--- config.mk ---
export PLATFORM = ihp-sg13g2
export DESIGN_NAME = ads8321_sampler_ctrl
export DESIGN_NICKNAME = d
export VERILOG_FILES = /design/src/rtl/ads8321_pkg.sv /design/src/rtl/ads8321_period_timer.sv /design/src/rtl/ads8321_sampler_ctrl.sv
export SDC_FILE = /design/constraint.sdc
export NUM_CORES = 1
export LEC_CHECK = 0
export ABC_AREA = 1
export CAP_MARGIN = 20
export CORE_MARGIN = 17
export CORE_UTILIZATION = 35
export DETAILED_ROUTE_END_ITERATION = 16
export DONT_BUFFER_PORTS = 1
export PLACE_DENSITY = 0.53
export SLEW_MARGIN = 0
export SYNTH_ARGS = -nofsm -noshare
export SYNTH_HDL_FRONTEND = slang
export SYNTH_SLANG_ARGS = --single-unit
--- constraint.sdc ---
create_clock -name clk -period 2.61 [get_ports clk]
set_clock_uncertainty 0.2 [all_clocks]
set_input_delay 0.1305 -clock clk [delete_from_list [all_inputs] [get_ports clk]]
set_output_delay 0.1305 -clock clk [all_outputs]
set_load 0.01 [all_outputs]
--- src/rtl/ads8321_pkg.sv ---
// Shared types and constants for the ADS8321 sampling path.
package ads8321_pkg;

  localparam int unsigned AD_WIDTH = 16;
  localparam int unsigned AD_CYCLE = 21;

  typedef enum logic [1:0] {
    IDLE  = 2'd0,
    START = 2'd1,
    WAIT  = 2'd2,
    CAPT  = 2'd3
  } state_t;

  typedef struct packed {
    logic [AD_WIDTH-1:0] data;
    logic                last;
  } smp_t;

endpackage

--- src/rtl/ads8321_period_timer.sv ---
// Free-running sample-period timer; restart forces a tick and realigns the count.
module ads8321_period_timer #(
  parameter int unsigned PERIOD_W = 16
) (
  input  logic                clk,
  input  logic                rst,
  input  logic                en,
  input  logic                restart,
  input  logic [PERIOD_W-1:0] eff_period,
  output logic                tick_c
);

  logic [PERIOD_W-1:0] cnt;
  logic                at_end;

  assign at_end = (cnt == eff_period - PERIOD_W'(1));
  assign tick_c = en & (restart | at_end);

  always_ff @(posedge clk) begin
    if (rst) begin
      cnt <= '0;
    end else if (en) begin
      if (tick_c) cnt <= '0;
      else        cnt <= cnt + PERIOD_W'(1);
    end
  end

endmodule

--- src/rtl/ads8321_sampler_ctrl.sv ---
// Paces ADS8321 conversions, supervises them with a timeout and hands samples
// downstream through a single valid/ready holding register.
module ads8321_sampler_ctrl
  import ads8321_pkg::*;
#(
  parameter int unsigned PERIOD_W   = 16,
  parameter int unsigned BURST_W    = 8,
  parameter int unsigned MIN_PERIOD = 24,
  parameter int unsigned TIMEOUT    = 32,
  parameter int unsigned CNT_W      = 8
) (
  input  logic                clk,
  input  logic                rst,
  input  logic                en,
  input  logic [PERIOD_W-1:0] cfg_period,
  input  logic [BURST_W-1:0]  cfg_burst,
  output logic                ad_start,
  input  logic                ad_busy,
  input  logic                ad_dval,
  input  logic [AD_WIDTH-1:0] ad_data,
  output logic [AD_WIDTH-1:0] smp_data,
  output logic                smp_valid,
  input  logic                smp_ready,
  output logic                smp_last,
  output logic                burst_done,
  output logic                err_timeout,
  output logic [CNT_W-1:0]    ovr_cnt,
  output logic [CNT_W-1:0]    drop_cnt
);

  localparam int unsigned TMO_W = $clog2(TIMEOUT);

  state_t              state, state_nxt;
  logic                en_q;
  logic                en_rise;
  logic [PERIOD_W-1:0] per_q;
  logic [BURST_W-1:0]  burst_q;
  logic [BURST_W-1:0]  bcnt;
  logic                done_q;
  logic [TMO_W-1:0]    tmo;
  smp_t                smp_q;
  logic                tick_c;
  logic                cap_c;
  logic                is_last_c;
  logic                tmo_hit_c;
  logic                blocked_c;
  logic                ovr_c;

  assign en_rise   = en & ~en_q;
  assign cap_c     = (state == WAIT) & ad_dval;
  assign tmo_hit_c = (state == WAIT) & ~ad_dval & (tmo == TMO_W'(TIMEOUT - 1));
  assign is_last_c = (burst_q != '0) & (BURST_W'(bcnt + BURST_W'(1)) == burst_q);
  // a fresh enable reopens the burst in the same cycle it forces its tick
  assign blocked_c = done_q & ~en_rise;
  assign ovr_c     = tick_c & ~blocked_c & ((state != IDLE) | ad_busy);

  assign smp_data = smp_q.data;
  assign smp_last = smp_q.last;

  ads8321_period_timer #(
    .PERIOD_W (PERIOD_W)
  ) u_timer (
    .clk        (clk),
    .rst        (rst),
    .en         (en),
    .restart    (en_rise),
    .eff_period (per_q),
    .tick_c     (tick_c)
  );

  always_ff @(posedge clk) begin
    if (rst) state <= IDLE;
    else     state <= state_nxt;
  end

  always_comb begin
    state_nxt = state;
    case (state)
      IDLE:    if (tick_c & ~blocked_c & ~ad_busy) state_nxt = START;
      START:   state_nxt = WAIT;
      WAIT: begin
        if (ad_dval)        state_nxt = CAPT;
        else if (tmo_hit_c) state_nxt = IDLE;
      end
      CAPT:    state_nxt = IDLE;
      default: state_nxt = IDLE;
    endcase
  end

  always_ff @(posedge clk) begin
    if (rst) begin
      en_q        <= 1'b0;
      per_q       <= '0;
      burst_q     <= '0;
      bcnt        <= '0;
      done_q      <= 1'b0;
      tmo         <= '0;
      smp_q       <= '0;
      smp_valid   <= 1'b0;
      ad_start    <= 1'b0;
      burst_done  <= 1'b0;
      err_timeout <= 1'b0;
      ovr_cnt     <= '0;
      drop_cnt    <= '0;
    end else begin
      en_q       <= en;
      ad_start   <= (state_nxt == START);
      burst_done <= cap_c & is_last_c;

      if (state == START)     tmo <= '0;
      else if (state == WAIT) tmo <= tmo + TMO_W'(1);

      if (tmo_hit_c) err_timeout <= 1'b1;

      if (ovr_c && ovr_cnt != '1) ovr_cnt <= ovr_cnt + CNT_W'(1);

      // a held sample wins over a new one unless it is being accepted now
      if (cap_c) begin
        if (burst_q != '0) begin
          bcnt <= bcnt + BURST_W'(1);
          if (is_last_c) done_q <= 1'b1;
        end
        if (smp_valid && !smp_ready) begin
          if (drop_cnt != '1) drop_cnt <= drop_cnt + CNT_W'(1);
        end else begin
          smp_q.data <= ad_data;
          smp_q.last <= is_last_c;
          smp_valid  <= 1'b1;
        end
      end else if (smp_valid && smp_ready) begin
        smp_valid <= 1'b0;
      end

      if (en_rise) begin
        per_q       <= (cfg_period < PERIOD_W'(MIN_PERIOD)) ? PERIOD_W'(MIN_PERIOD) : cfg_period;
        burst_q     <= cfg_burst;
        bcnt        <= '0;
        done_q      <= 1'b0;
        err_timeout <= 1'b0;
      end
    end
  end

endmodule
==> impl_metrics.py, run 1 <==
metrics = {
    "floorplan": {
        "n_tap_cell": 0,
        "die-area_sq_mm": 0.0369,
        "core_sq_mm": 0.0244,
        "ios": 83,
        "start_util_pct": 35.8,
        "dieWidth_um": 192,
        "die_h_um": 192,
        "rows": 41,
    },
    "timing": {
        "timing.final.setup_violations": 0,
        "maxSlewViolCount": 0,
        "hold_viol": 0,
        "setup_tns_ns": 0,
        "period_needed_ns": 2.37,
        "worst_slew_pin_slew_ns": 0.388,
        "worst_slack_ns": 0.245,
        "drv_fanout": 1,
        "max_freq_ghz": 0.423,
        "finalCritPeriodShare_pct": 90.6,
        "rsz0062_at_grt": "no",
        "relSlewSlack_pct": 84.5,
    },
    "cts": {
        "clkTransAtPathRegs_ns": 0.03,
        "cts_tree": "built",
        "h-tree-depth": 4,
        "clk_latency_ns": 0.30,
        "cts_max_path_buffers": 2,
        "cts_buffers": 17,
        "clock-sinks": 94,
        "root_buffer": "buf_8",
    },
    "yosys": {
        "synth_warnings": 1,
        "syn-cell-area_sq_mm": 0.00874,
        "avgSynthCellArea_sq_um": 15.1,
        "yosysSeqAreaShare_pct": 52.7,
        "synth_cell_types": 30,
        "ys_seq_elements": 94,
        "synthCells": 578,
    },
    "global_route": {
        "grt_pass1_vias": 4033,
        "grt_overflow": 0,
        "grt_max_degree": 20,
        "grt_use_total_pct": 6.19,
        "antenna_found_initial": 0,
        "grt_pass1_wl_um": 25900,
    },
    "pwr": {
        "p_per_area_mw_per_mm2": 325,
        "finalPower_mw": 3.62,
        "seq_power_share_pct": 56.1,
        "irDropWorstVdd_mv": 3.50,
        "p_leak_nw": 886,
        "p_comb_share_pct": 6.5,
        "pwr-share-clk_pct": 37.4,
        "p_sw_share_pct": 16.2,
        "power.switching_mw": 0.585,
        "internal_power_mw": 3.03,
    },
    "critical_path": {
        "worstPathMaxFanout": 5,
        "arrival_ns": 2.35,
        "path_common_cell": "nand3_1",
        "cp_slowest_cell": "dfrbpq_2",
        "cp_slowest_stage_delay_ns": 0.21,
        "startpoint_type": "flop",
        "crit_type": "flop to flop",
        "cp-end-kind": "flop",
        "worst-path-buf-inv": 3,
        "crit_family": "simple AND/OR/NAND/NOR gates",
        "cp.required_ns": 2.60,
        "cp_cell_sequence": "nor2_2 > nand4_1 > nor3_2 > nand3_1 > nor2_2 > nand3_1 > buf_1 > nor3_2 > nand3_1 > nand2_1 > nand2_1 > nor2b_2 > nand3_1 > nand2_2 > buf_1 > buf_1 > nand3_1 > nand2_1 > nor2b_2",
    },
    "final_layout": {
        "syn_to_final_growth_pct": 27.3,
        "finish.utilization_pct": 45.6,
        "finalNetCount": 803,
        "n_antenna_cell": 0,
        "mostFrequentLayoutCells": "94 x tiehi, 92 x dfrbpq_1, 89 x inv_1",
        "final_common_cell": "tiehi",
        "instances_no_fill": 757,
        "drive_gt1_share_pct": 5.28,
    },
    "run": {
        "max-cap-violations": 0,
    },
    "min_path": {
        "hp-class": "flop to flop",
    },
    "detailed_routing": {
        "route.metal4.wl_um": 200,
        "via_per_inst": 5.13,
        "drtIter0Drc": 113,
        "postRouteAntennaNets": 0,
        "via_count": 3887,
        "drt_drc_violations_left": 0,
        "wl_um": 16200,
        "routed-wl-metal3_um": 6730,
        "dr.pass1.iters": 4,
        "wire_per_inst_um": 21.4,
        "wirelength_metal2_um": 9270,
    },
    "place": {
        "pre_cts_ws_ns": 0.290,
        "gp_congestion": 0.527,
        "io_buffers": 0,
        "dp.cells": 674,
        "hpwl_um": 12100,
    },
    "run_status": {
        "status": "complete, but fails checks",
        "violations": "fanout limit",
    },
}
[final cells by class]
cell class              instances  area (sq um)
clock buffers                  17           749
fillers                      1473         13300
flip-flops and latches         94          4610
inverters                      88           481
repair buffers                 85          1100
tie cells                      94           682
multi-input cells             377          3490
clock inverters                 2          10.9
[power groups by stage]
stage          logic (mW)  registers (mW)  clock network, mW
3_3_place_gp        0.169            2.05                  0
2_1_floorplan       0.144            2.04                  0
4_1_cts             0.227            2.03               1.40
3_5_place_dp        0.172            2.05                  0
6_report            0.234            2.03               1.35
5_1_grt             0.265            2.03               1.45
[worst min-delay path: cells and delay by family, from the launching register on]
kind | cells | cell delay (ns)
and+or+nand+nor | 2 | 0.10
DFF | 1 | 0.17
[metal layers]
layer,share of wire [%],vias up,GRT usage (%)
Metal1,-,2178,-
Metal3,42,37,9.68
Metal2,57,1672,15.7
Metal4,1.2,0,0
Metal5,0,-,0
[logic make-up (layout without fill, tap and decap cells)]
kind of cell,Yosys count,after routing,share of synthesized area (%)
flip-flops,94,94,52.7
AND/OR/NAND/NOR,237,237,22.7
other,1,94,0.0830
XOR/XNOR,40,40,6.64
buffers and inverters,106,192,7.29
AO/OA/AOI/OAI,99,99,10.4
multiplexers,1,1,0.208
[registers in the layout, indices dropped and copies added (netlist names)]
signal	count
per_q	16
smp_data	16
u_timer.cnt	16
bcnt	8
burst_q	8
drop_cnt	8
ovr_cnt	8
tmo	5
state	2
ad_start	1
burst_done	1
done_q	1
en_q	1
err_timeout	1
smp_last	1
smp_valid	1
[Yosys cell counts, drive strengths merged]
library cell  instances  area, sq um
a21oi                50          454
a221oi                2         29.0
and2                  3         27.2
and3                  2         25.4
buf                  18          156
dfrbpq               94         4600
inv                  88          481
mux2                  1         18.1
nand2                90          679
nand2b                3         27.2
nand3                16          145
nand3b                1         12.7
nand4                 9         98.0
nor2                 71          526
nor2b                11          107
nor3                 27          281
nor4                  4         54.4
o21ai                47          426
tiehi                 1         7.26
xnor2                32          464
xor2                  8          116
[what timing repair did]
action	in CTS	in global routing
hold endpoints to repair	74	0
setup endpoints to repair	0	2
hold buffers	53	0
gates resized for setup	0	3
setup buffers	0	9
[per-stage QoR]
step | hold WS (ns) | cell area [sq um]
after floorplan | 0.0299 | 9410
after global placement | 0.0117 | 9420
after detailed placement | 0.0226 | 9420
after global routing | 0.0777 | 11100
final | 0.105 | 11100
after CTS | 0.0746 | 11000
[worst paths after layout]
kind                            depth (start not counted)  slack (ns)                   from                       to
worst max-delay path                                   19        0.24  per_q[1]$_SDFFE_PP0P_  ovr_cnt[4]$_SDFFE_PP0P_
worst min-delay path                                    2        0.10    tmo[2]$_SDFFE_PP0P_      tmo[2]$_SDFFE_PP0P_
worst max register to register                         19        0.24  per_q[1]$_SDFFE_PP0P_  ovr_cnt[4]$_SDFFE_PP0P_
worst min register to register                          2        0.10    tmo[2]$_SDFFE_PP0P_      tmo[2]$_SDFFE_PP0P_
Power figures use the tool's default switching activity.
==> run 2, diff against run 1 <==
--- a/config.mk
+++ b/config.mk
@@ -5,13 +5,13 @@
 export SDC_FILE = /design/constraint.sdc
 export NUM_CORES = 1
 export LEC_CHECK = 0
-export ABC_AREA = 1
 export CAP_MARGIN = 20
 export CORE_MARGIN = 17
 export CORE_UTILIZATION = 35
 export DETAILED_ROUTE_END_ITERATION = 16
 export DONT_BUFFER_PORTS = 1
 export PLACE_DENSITY = 0.53
+export SETUP_SLACK_MARGIN = 0.05
 export SLEW_MARGIN = 0
 export SYNTH_ARGS = -nofsm -noshare
 export SYNTH_HDL_FRONTEND = slang
==> run 2 against run 1 <==
  * The run still ends with fanout limit unresolved
  * Worst setup slack better by 0.30 ns
  * Critical path type unchanged
  * Critical path depth down 10
  * Fmax rose by 15%
  * Power is 0.50% lower
  * Synthesized cell count is 0.87% higher
  * Routed wire length is 9.2% higher
==> impl_metrics.py, run 2 <==
metrics = {
    "detailed_routing": {
        "via_count": 4048,
        "wl_um": 17700,
        "drtIter0Drc": 164,
        "route.metal4.wl_um": 219,
        "wirelength_metal2_um": 10500,
        "wire_per_inst_um": 24.1,
        "dr.pass1.iters": 4,
        "via_per_inst": 5.53,
        "drt_drc_violations_left": 0,
        "postRouteAntennaNets": 0,
        "routed-wl-metal3_um": 6990,
    },
    "cts": {
        "cts_tree": "built",
        "cts_max_path_buffers": 2,
        "cts_buffers": 17,
        "clock-sinks": 94,
        "cts_setup_buffers": 0,
        "h-tree-depth": 4,
        "clkTransAtPathRegs_ns": 0.03,
        "clk_latency_ns": 0.30,
        "root_buffer": "buf_8",
    },
    "timing": {
        "setup_tns_ns": 0,
        "worst_slew_pin_slew_ns": 0.325,
        "period_needed_ns": 2.07,
        "finalCritPeriodShare_pct": 79.1,
        "relSlewSlack_pct": 87.0,
        "rsz0062_at_grt": "no",
        "hold_viol": 0,
        "timing.final.setup_violations": 0,
        "maxSlewViolCount": 0,
        "drv_fanout": 1,
        "max_freq_ghz": 0.484,
    },
    "yosys": {
        "synth_top_area_share_pct": 48.8,
        "avgSynthCellArea_sq_um": 16.2,
        "synth_cell_types": 38,
        "synthTopCellsByCount": "104 x nand2_1, 94 x dfrbpq_1, 54 x a21oi_1, 48 x nor2_1, 31 x xnor2_1",
        "synthCells": 583,
        "syn-cell-area_sq_mm": 0.00944,
        "synth_most_common_cell": "nand2_1",
        "synth_warnings": 1,
        "synth_area_leader_cell": "dfrbpq_1",
        "yosysSeqAreaShare_pct": 48.8,
        "synth_area_leaders": "dfrbpq_1 49%, nand2_1 8.0%, a21oi_1 5.2%, xnor2_1 4.8%, nor2_1 3.7%",
        "ys_seq_elements": 94,
        "synth_top_flop_cell": "dfrbpq_1",
    },
    "pwr": {
        "p_comb_share_pct": 6.2,
        "internal_power_mw": 3.02,
        "p_per_area_mw_per_mm2": 315,
        "seq_power_share_pct": 56.2,
        "irDropWorstVdd_mv": 20.3,
        "p_leak_nw": 966,
        "pwr-share-clk_pct": 37.6,
        "p_sw_share_pct": 16.1,
        "power.switching_mw": 0.578,
    },
    "final_layout": {
        "n_antenna_cell": 0,
        "final_common_cell": "nand2_1",
        "drive_gt1_share_pct": 3.69,
        "fillers": 1573,
        "mostFrequentLayoutCells": "104 x nand2_1, 94 x dfrbpq_1, 94 x tiehi",
        "finalNetCount": 778,
        "instances_no_fill": 732,
        "syn_to_final_growth_pct": 21.2,
    },
    "floorplan": {
        "dieWidth_um": 198,
        "ios": 83,
        "start_util_pct": 36.3,
        "n_tap_cell": 0,
        "die_h_um": 198,
        "core_sq_mm": 0.0260,
        "rows": 42,
        "die-area_sq_mm": 0.0393,
    },
    "critical_path": {
        "ff2ff_path_depth": 9,
        "rr_endpoint": "ovr_cnt[5]$_SDFFE_PP0P_",
        "endpoint": "ovr_cnt[5]$_SDFFE_PP0P_",
        "reg2reg_slack_ns": 0.54,
        "crit_type": "flop to flop",
        "r2r_start": "per_q[5]$_SDFFE_PP0P_",
        "critPathLaunch": "per_q[5]$_SDFFE_PP0P_",
        "cp-end-kind": "flop",
        "startpoint_type": "flop",
        "arrival_ns": 2.04,
        "worstPathMaxFanout": 8,
        "cp.required_ns": 2.58,
    },
    "global_route": {
        "grt_use_total_pct": 6.08,
        "grt_pass1_vias": 4180,
        "grt_overflow": 0,
        "grt_pass1_wl_um": 27200,
        "grt_max_degree": 62,
        "antenna_found_initial": 0,
    },
    "run_status": {
        "violations": "fanout limit",
        "status": "complete, but fails checks",
    },
    "run": {
        "max-cap-violations": 0,
    },
    "min_path": {
        "hp-class": "input port to flop",
    },
    "place": {
        "hpwl_um": 13100,
        "gp_congestion": 0.507,
        "io_buffers": 0,
        "dp.cells": 648,
    },
}
==> run 2: cell types whose count changed after synthesis, moves of 8 or more <==
cell,delta
o21ai_1,-32
nor2_1,-20
and4_1,+8
nand2_1,+21
nor3_1,-9
inv_1,-72
xor2_1,+15
buf_1,+12
nand3_1,+8
and2_1,+8
nand2b_1,+10
==> run 2: layout make-up <==
class / count / area [sq um] / area share [%]
multi-input combinational: 429 / 4230 / 37.0
clock inverter: 2 / 10.9 / 0.0952
clock buffer: 17 / 749 / 6.55
tie: 94 / 682 / 5.96
sequential: 94 / 4600 / 40.3
inverter: 15 / 81.6 / 0.714
timing repair buffer: 81 / 1080 / 9.42
==> run 2: power by group through the flow <==
| stage | clock network, mW | registers (mW) | logic, mW |
|---|---|---|---|
| 2_1_floorplan | 0 | 2.03 | 0.159 |
| 3_3_place_gp | 0 | 2.04 | 0.154 |
| 3_5_place_dp | 0 | 2.04 | 0.157 |
| 4_1_cts | 1.39 | 2.02 | 0.221 |
| 5_1_grt | 1.44 | 2.03 | 0.251 |
| 6_report | 1.36 | 2.02 | 0.223 |
==> run 2: critical path, stage by stage (launching register included) <==
cell	delay, ns
dfrbpq_1	0.17
buf_1	0.12
nor4_1	0.24
and4_1	0.25
mux2_2	0.20
a22oi_1	0.11
nand4_1	0.13
o21ai_1	0.28
and3_1	0.20
nor3_1	0.04
==> run 2: through the flow <==
| stage | util (%) | instance area, sq um | hold slack (ns) | total power [mW] | setup slack [ns] |
|---|---|---|---|---|---|
| CTS | 43.7 | 11400 | 0.00152 | 3.63 | 0.0967 |
| global route | 44.0 | 11400 | 0.0239 | 3.72 | 0.425 |
| finish | 44.0 | 11400 | 0.00439 | 3.60 | 0.544 |
| floorplan | - | 10100 | 0.0296 | 2.19 | 0.813 |
| detailed placement | 37.4 | 9720 | 0.0115 | 2.20 | 0.572 |
| global placement | 37.4 | 9720 | 0.00774 | 2.19 | 0.662 |
==> run 2: logic make-up after synthesis <==
kind of cell | count (synthesis) | synth area share, %
flops | 94 | 48.8
mux | 8 | 1.60
buf+inv | 59 | 6.31
xor+xnor | 54 | 8.30
other cells | 1 | 0.0769
simple gates | 281 | 26.1
compound gates | 86 | 8.84
==> run 2: worst min-delay path by stage <==
stage                     slack [ns]  cells after the start                      to          start
final                          0.004                      4  per_q[13]$_SDFFE_PP0P_             en
after CTS                      0.002                      4  per_q[13]$_SDFFE_PP0P_             en
after floorplan                 0.03                      2   per_q[3]$_SDFFE_PP0P_  cfg_period[3]
after global routing            0.02                      4  per_q[12]$_SDFFE_PP0P_             en
after detailed placement        0.01                      1         en_q$_SDFF_PP0_            rst
after global placement         0.008                      1         en_q$_SDFF_PP0_            rst
==> run 2: metal layers <==
layer   global-route usage, %  share of wire, %  up-vias
Metal3                   9.07                40       42
Metal1                      -                 -     2235
Metal4                      0               1.2        0
Metal2                   16.0                59     1771
Metal5                      0                 0        -
==> run 2: timing repair <==
item	in CTS	in global routing
hold endpoints to repair	76	0
resized for setup	0	0
hold buffers	54	0
==> run 3, diff against run 2 <==
--- a/config.mk
+++ b/config.mk
@@ -5,12 +5,13 @@
 export SDC_FILE = /design/constraint.sdc
 export NUM_CORES = 1
 export LEC_CHECK = 0
+export ABC_AREA = 1
 export CAP_MARGIN = 20
 export CORE_MARGIN = 17
 export CORE_UTILIZATION = 35
 export DETAILED_ROUTE_END_ITERATION = 16
 export DONT_BUFFER_PORTS = 1
-export PLACE_DENSITY = 0.53
+export PLACE_DENSITY = 0.55
 export SETUP_SLACK_MARGIN = 0.05
 export SLEW_MARGIN = 0
 export SYNTH_ARGS = -nofsm -noshare
==> constraint.sdc (replaced) <==
create_clock -name clk -period 1.9 [get_ports clk]
set_clock_uncertainty 0.2 [all_clocks]
set_input_delay 0.095 -clock clk [delete_from_list [all_inputs] [get_ports clk]]
set_output_delay 0.095 -clock clk [all_outputs]
set_load 0.01 [all_outputs]
==> run 3 against run 2 <==
  * The flow finishes with violations (fanout limit, setup timing)
  * Die area down 6.1%
  * Sequential cell count unchanged
  * Worst setup slack worse by 0.77 ns
  * Critical path depth up 8
  * Clock power up 44%
  * Combinational power up 75%
  * Clock-buffer cell count up 13
  * Sequential power up 38%
  * Design area up 8.1%
  * Register-to-register slack worse by 0.77 ns
  * Non-clock buffer count up 87
  * Core utilization up 6.7 points
  * Highest routed layer unchanged
==> impl_metrics.py, run 3 (synthesis gave the netlist of run 1 again) <==
metrics = {
    "run_status": {
        "status": "complete, but fails checks",
        "violations": "fanout limit, setup timing",
    },
    "pwr": {
        "power.switching_mw": 0.840,
        "finalPower_mw": 5.13,
        "p_comb_share_pct": 7.6,
        "p_leak_nw": 825,
        "internal_power_mw": 4.29,
        "pwr-share-clk_pct": 38.1,
        "irDropWorstVdd_mv": 45.7,
        "seq_power_share_pct": 54.3,
        "p_per_area_mw_per_mm2": 415,
        "p_sw_share_pct": 16.4,
    },
    "final_layout": {
        "n_antenna_cell": 0,
        "finalNetCount": 886,
        "syn_to_final_growth_pct": 41.5,
        "mostFrequentLayoutCells": "94 x tiehi, 92 x buf_1, 90 x dfrbpq_1",
        "final_common_cell": "tiehi",
        "seq_area_sq_mm": 0.00461,
        "drive_gt1_share_pct": 11.6,
        "multi_input_area_sq_mm": 0.00367,
        "fillers": 1409,
    },
    "critical_path": {
        "reg2reg_slack_ns": -0.23,
        "path_common_cell": "nand2_2",
        "cp.required_ns": 1.88,
        "cp_slowest_stage_delay_ns": 0.18,
        "cp_slowest_cell": "dfrbpq_2",
        "cp-end-kind": "flop",
        "arrival_ns": 2.11,
        "cp_cell_sequence": "nor2_2 > nand4_1 > nor3_2 > nand3_1 > nor2_2 > nand3_1 > nor3_2 > nand3_1 > nand2_2 > nand2_2 > nor2b_2 > nand3_1 > nand2_2 > buf_8 > nand2_2 > nand2_2 > nor2b_2",
        "r2r_start": "per_q[0]$_SDFFE_PP0P_",
        "startpoint_type": "flop",
        "worstPathMaxFanout": 7,
        "critPathLaunch": "per_q[0]$_SDFFE_PP0P_",
        "crit_type": "flop to flop",
    },
    "global_route": {
        "grt_overflow": 0,
        "antenna_found_initial": 0,
        "grt_pass1_wl_um": 28300,
        "grt_max_degree": 17,
        "grt_use_total_pct": 6.80,
        "grt_pass1_vias": 4411,
    },
    "detailed_routing": {
        "wire_per_inst_um": 21.0,
        "postRouteAntennaNets": 0,
        "wl_um": 17900,
        "via_per_inst": 5.02,
        "drt_drc_violations_left": 0,
        "drtIter0Drc": 168,
        "dr.pass1.iters": 4,
        "via_count": 4282,
    },
    "cts": {
        "h-tree-depth": 4,
        "cts_max_path_buffers": 2,
        "clk_latency_ns": 0.30,
        "clkTransAtPathRegs_ns": 0.03,
        "root_buffer": "buf_8",
        "clock-sinks": 94,
        "cts_buffers": 17,
        "cts_tree": "built",
    },
    "floorplan": {
        "start_util_pct": 35.8,
        "rows": 41,
        "die_h_um": 192,
        "die-area_sq_mm": 0.0369,
        "n_tap_cell": 0,
        "dieWidth_um": 192,
        "core_sq_mm": 0.0244,
        "ios": 83,
    },
    "timing": {
        "max_freq_ghz": 0.470,
        "drv_fanout": 1,
        "maxSlewViolCount": 0,
        "worst_slew_pin_slew_ns": 0.314,
        "hold_viol": 0,
        "period_needed_ns": 2.13,
        "finalCritPeriodShare_pct": 112,
        "timing.final.setup_violations": 26,
        "rsz0062_at_grt": "yes",
        "relSlewSlack_pct": 87.5,
        "worst_slack_ns": -0.229,
    },
    "place": {
        "io_buffers": 0,
        "hpwl_um": 12500,
        "gp_congestion": 0.542,
        "pre_cts_ws_ns": -0.173,
    },
    "min_path": {
        "worstHoldStart": "rst",
        "hp-class": "input port to flop",
    },
    "run": {
        "max-cap-violations": 0,
    },
}
[run 3: changes by cell type in the layout (fill, tap and decap cells not counted), sizes merged, moves of 15 or more]
cell / change
inv: +73
dlygate4sd3: +21
nor2: +22
xor2: -15
o21ai: +32
buf: +79
[run 3: what timing repair did]
| action | CTS | global route |
|---|---|---|
| endpoints found under the setup margin | 26 | 40 |
| setup buffers | 27 | 7 |
| gates resized for setup | 21 | 28 |
| pin swaps | 4 | 10 |
| hold buffers | 75 | 0 |
| gates cloned | 0 | 0 |
| hold endpoints to repair | 75 | 0 |
[run 3: power by group through the flow]
stage	logic, mW	registers, mW	clock network, mW
2_1_floorplan	0.201	2.80	0
3_3_place_gp	0.257	2.81	0
3_5_place_dp	0.263	2.81	0
4_1_cts	0.367	2.79	2.01
5_1_grt	0.433	2.79	2.09
6_report	0.390	2.79	1.96
[run 3: worst paths after layout]
path                                                 to  cells past startpoint
worst max-delay path            ovr_cnt[4]$_SDFFE_PP0P_                     17
worst min-delay path             smp_valid$_SDFFE_PP0P_                      2
worst max register to register  ovr_cnt[4]$_SDFFE_PP0P_                     17
worst min register to register   per_q[15]$_SDFFE_PP0P_                      2
[run 3: critical path, delay by kind of cell (launching register included)]
kind / cells / cell delay [ns]
AND/OR/NAND/NOR: 16 / 1.55
flip-flops: 1 / 0.18
buffers and inverters: 1 / 0.09
[run 3: cell type report]
| class | instances | share of cell area, % |
|---|---|---|
| flip-flops and latches | 94 | 37.3 |
| multi-input cells | 377 | 29.7 |
| repair buffers | 168 | 16.6 |
| clock buffers | 30 | 6.82 |
| tie cells | 94 | 5.52 |
| inverters | 88 | 3.95 |
| clock inverters | 2 | 0.0880 |
[run 3: per-stage QoR]
step	hold slack [ns]	util, %	cell area, sq um	setup TNS (ns)	std cells
floorplan	-0.00561	-	9470	-1.21	671
global placement	-0.0383	40.2	9810	-1.74	714
detailed placement	-0.0390	40.2	9810	-2.89	714
CTS	0.00725	50.1	12200	-3.24	848
global route	0.00385	50.7	12400	-9.38	853
finish	0.0191	50.7	12400	-4.63	853
[run 3: layer usage]
layer / part of all wire (%) / wire length (um) / vias to the layer above / GRT usage (%)
Metal1: - / - / 2366 / -
Metal4: 1.8 / 327 / 0 / 0
Metal5: 0 / 0 / - / 0
Metal3: 40 / 7210 / 58 / 10.2
Metal2: 58 / 10300 / 1858 / 17.8
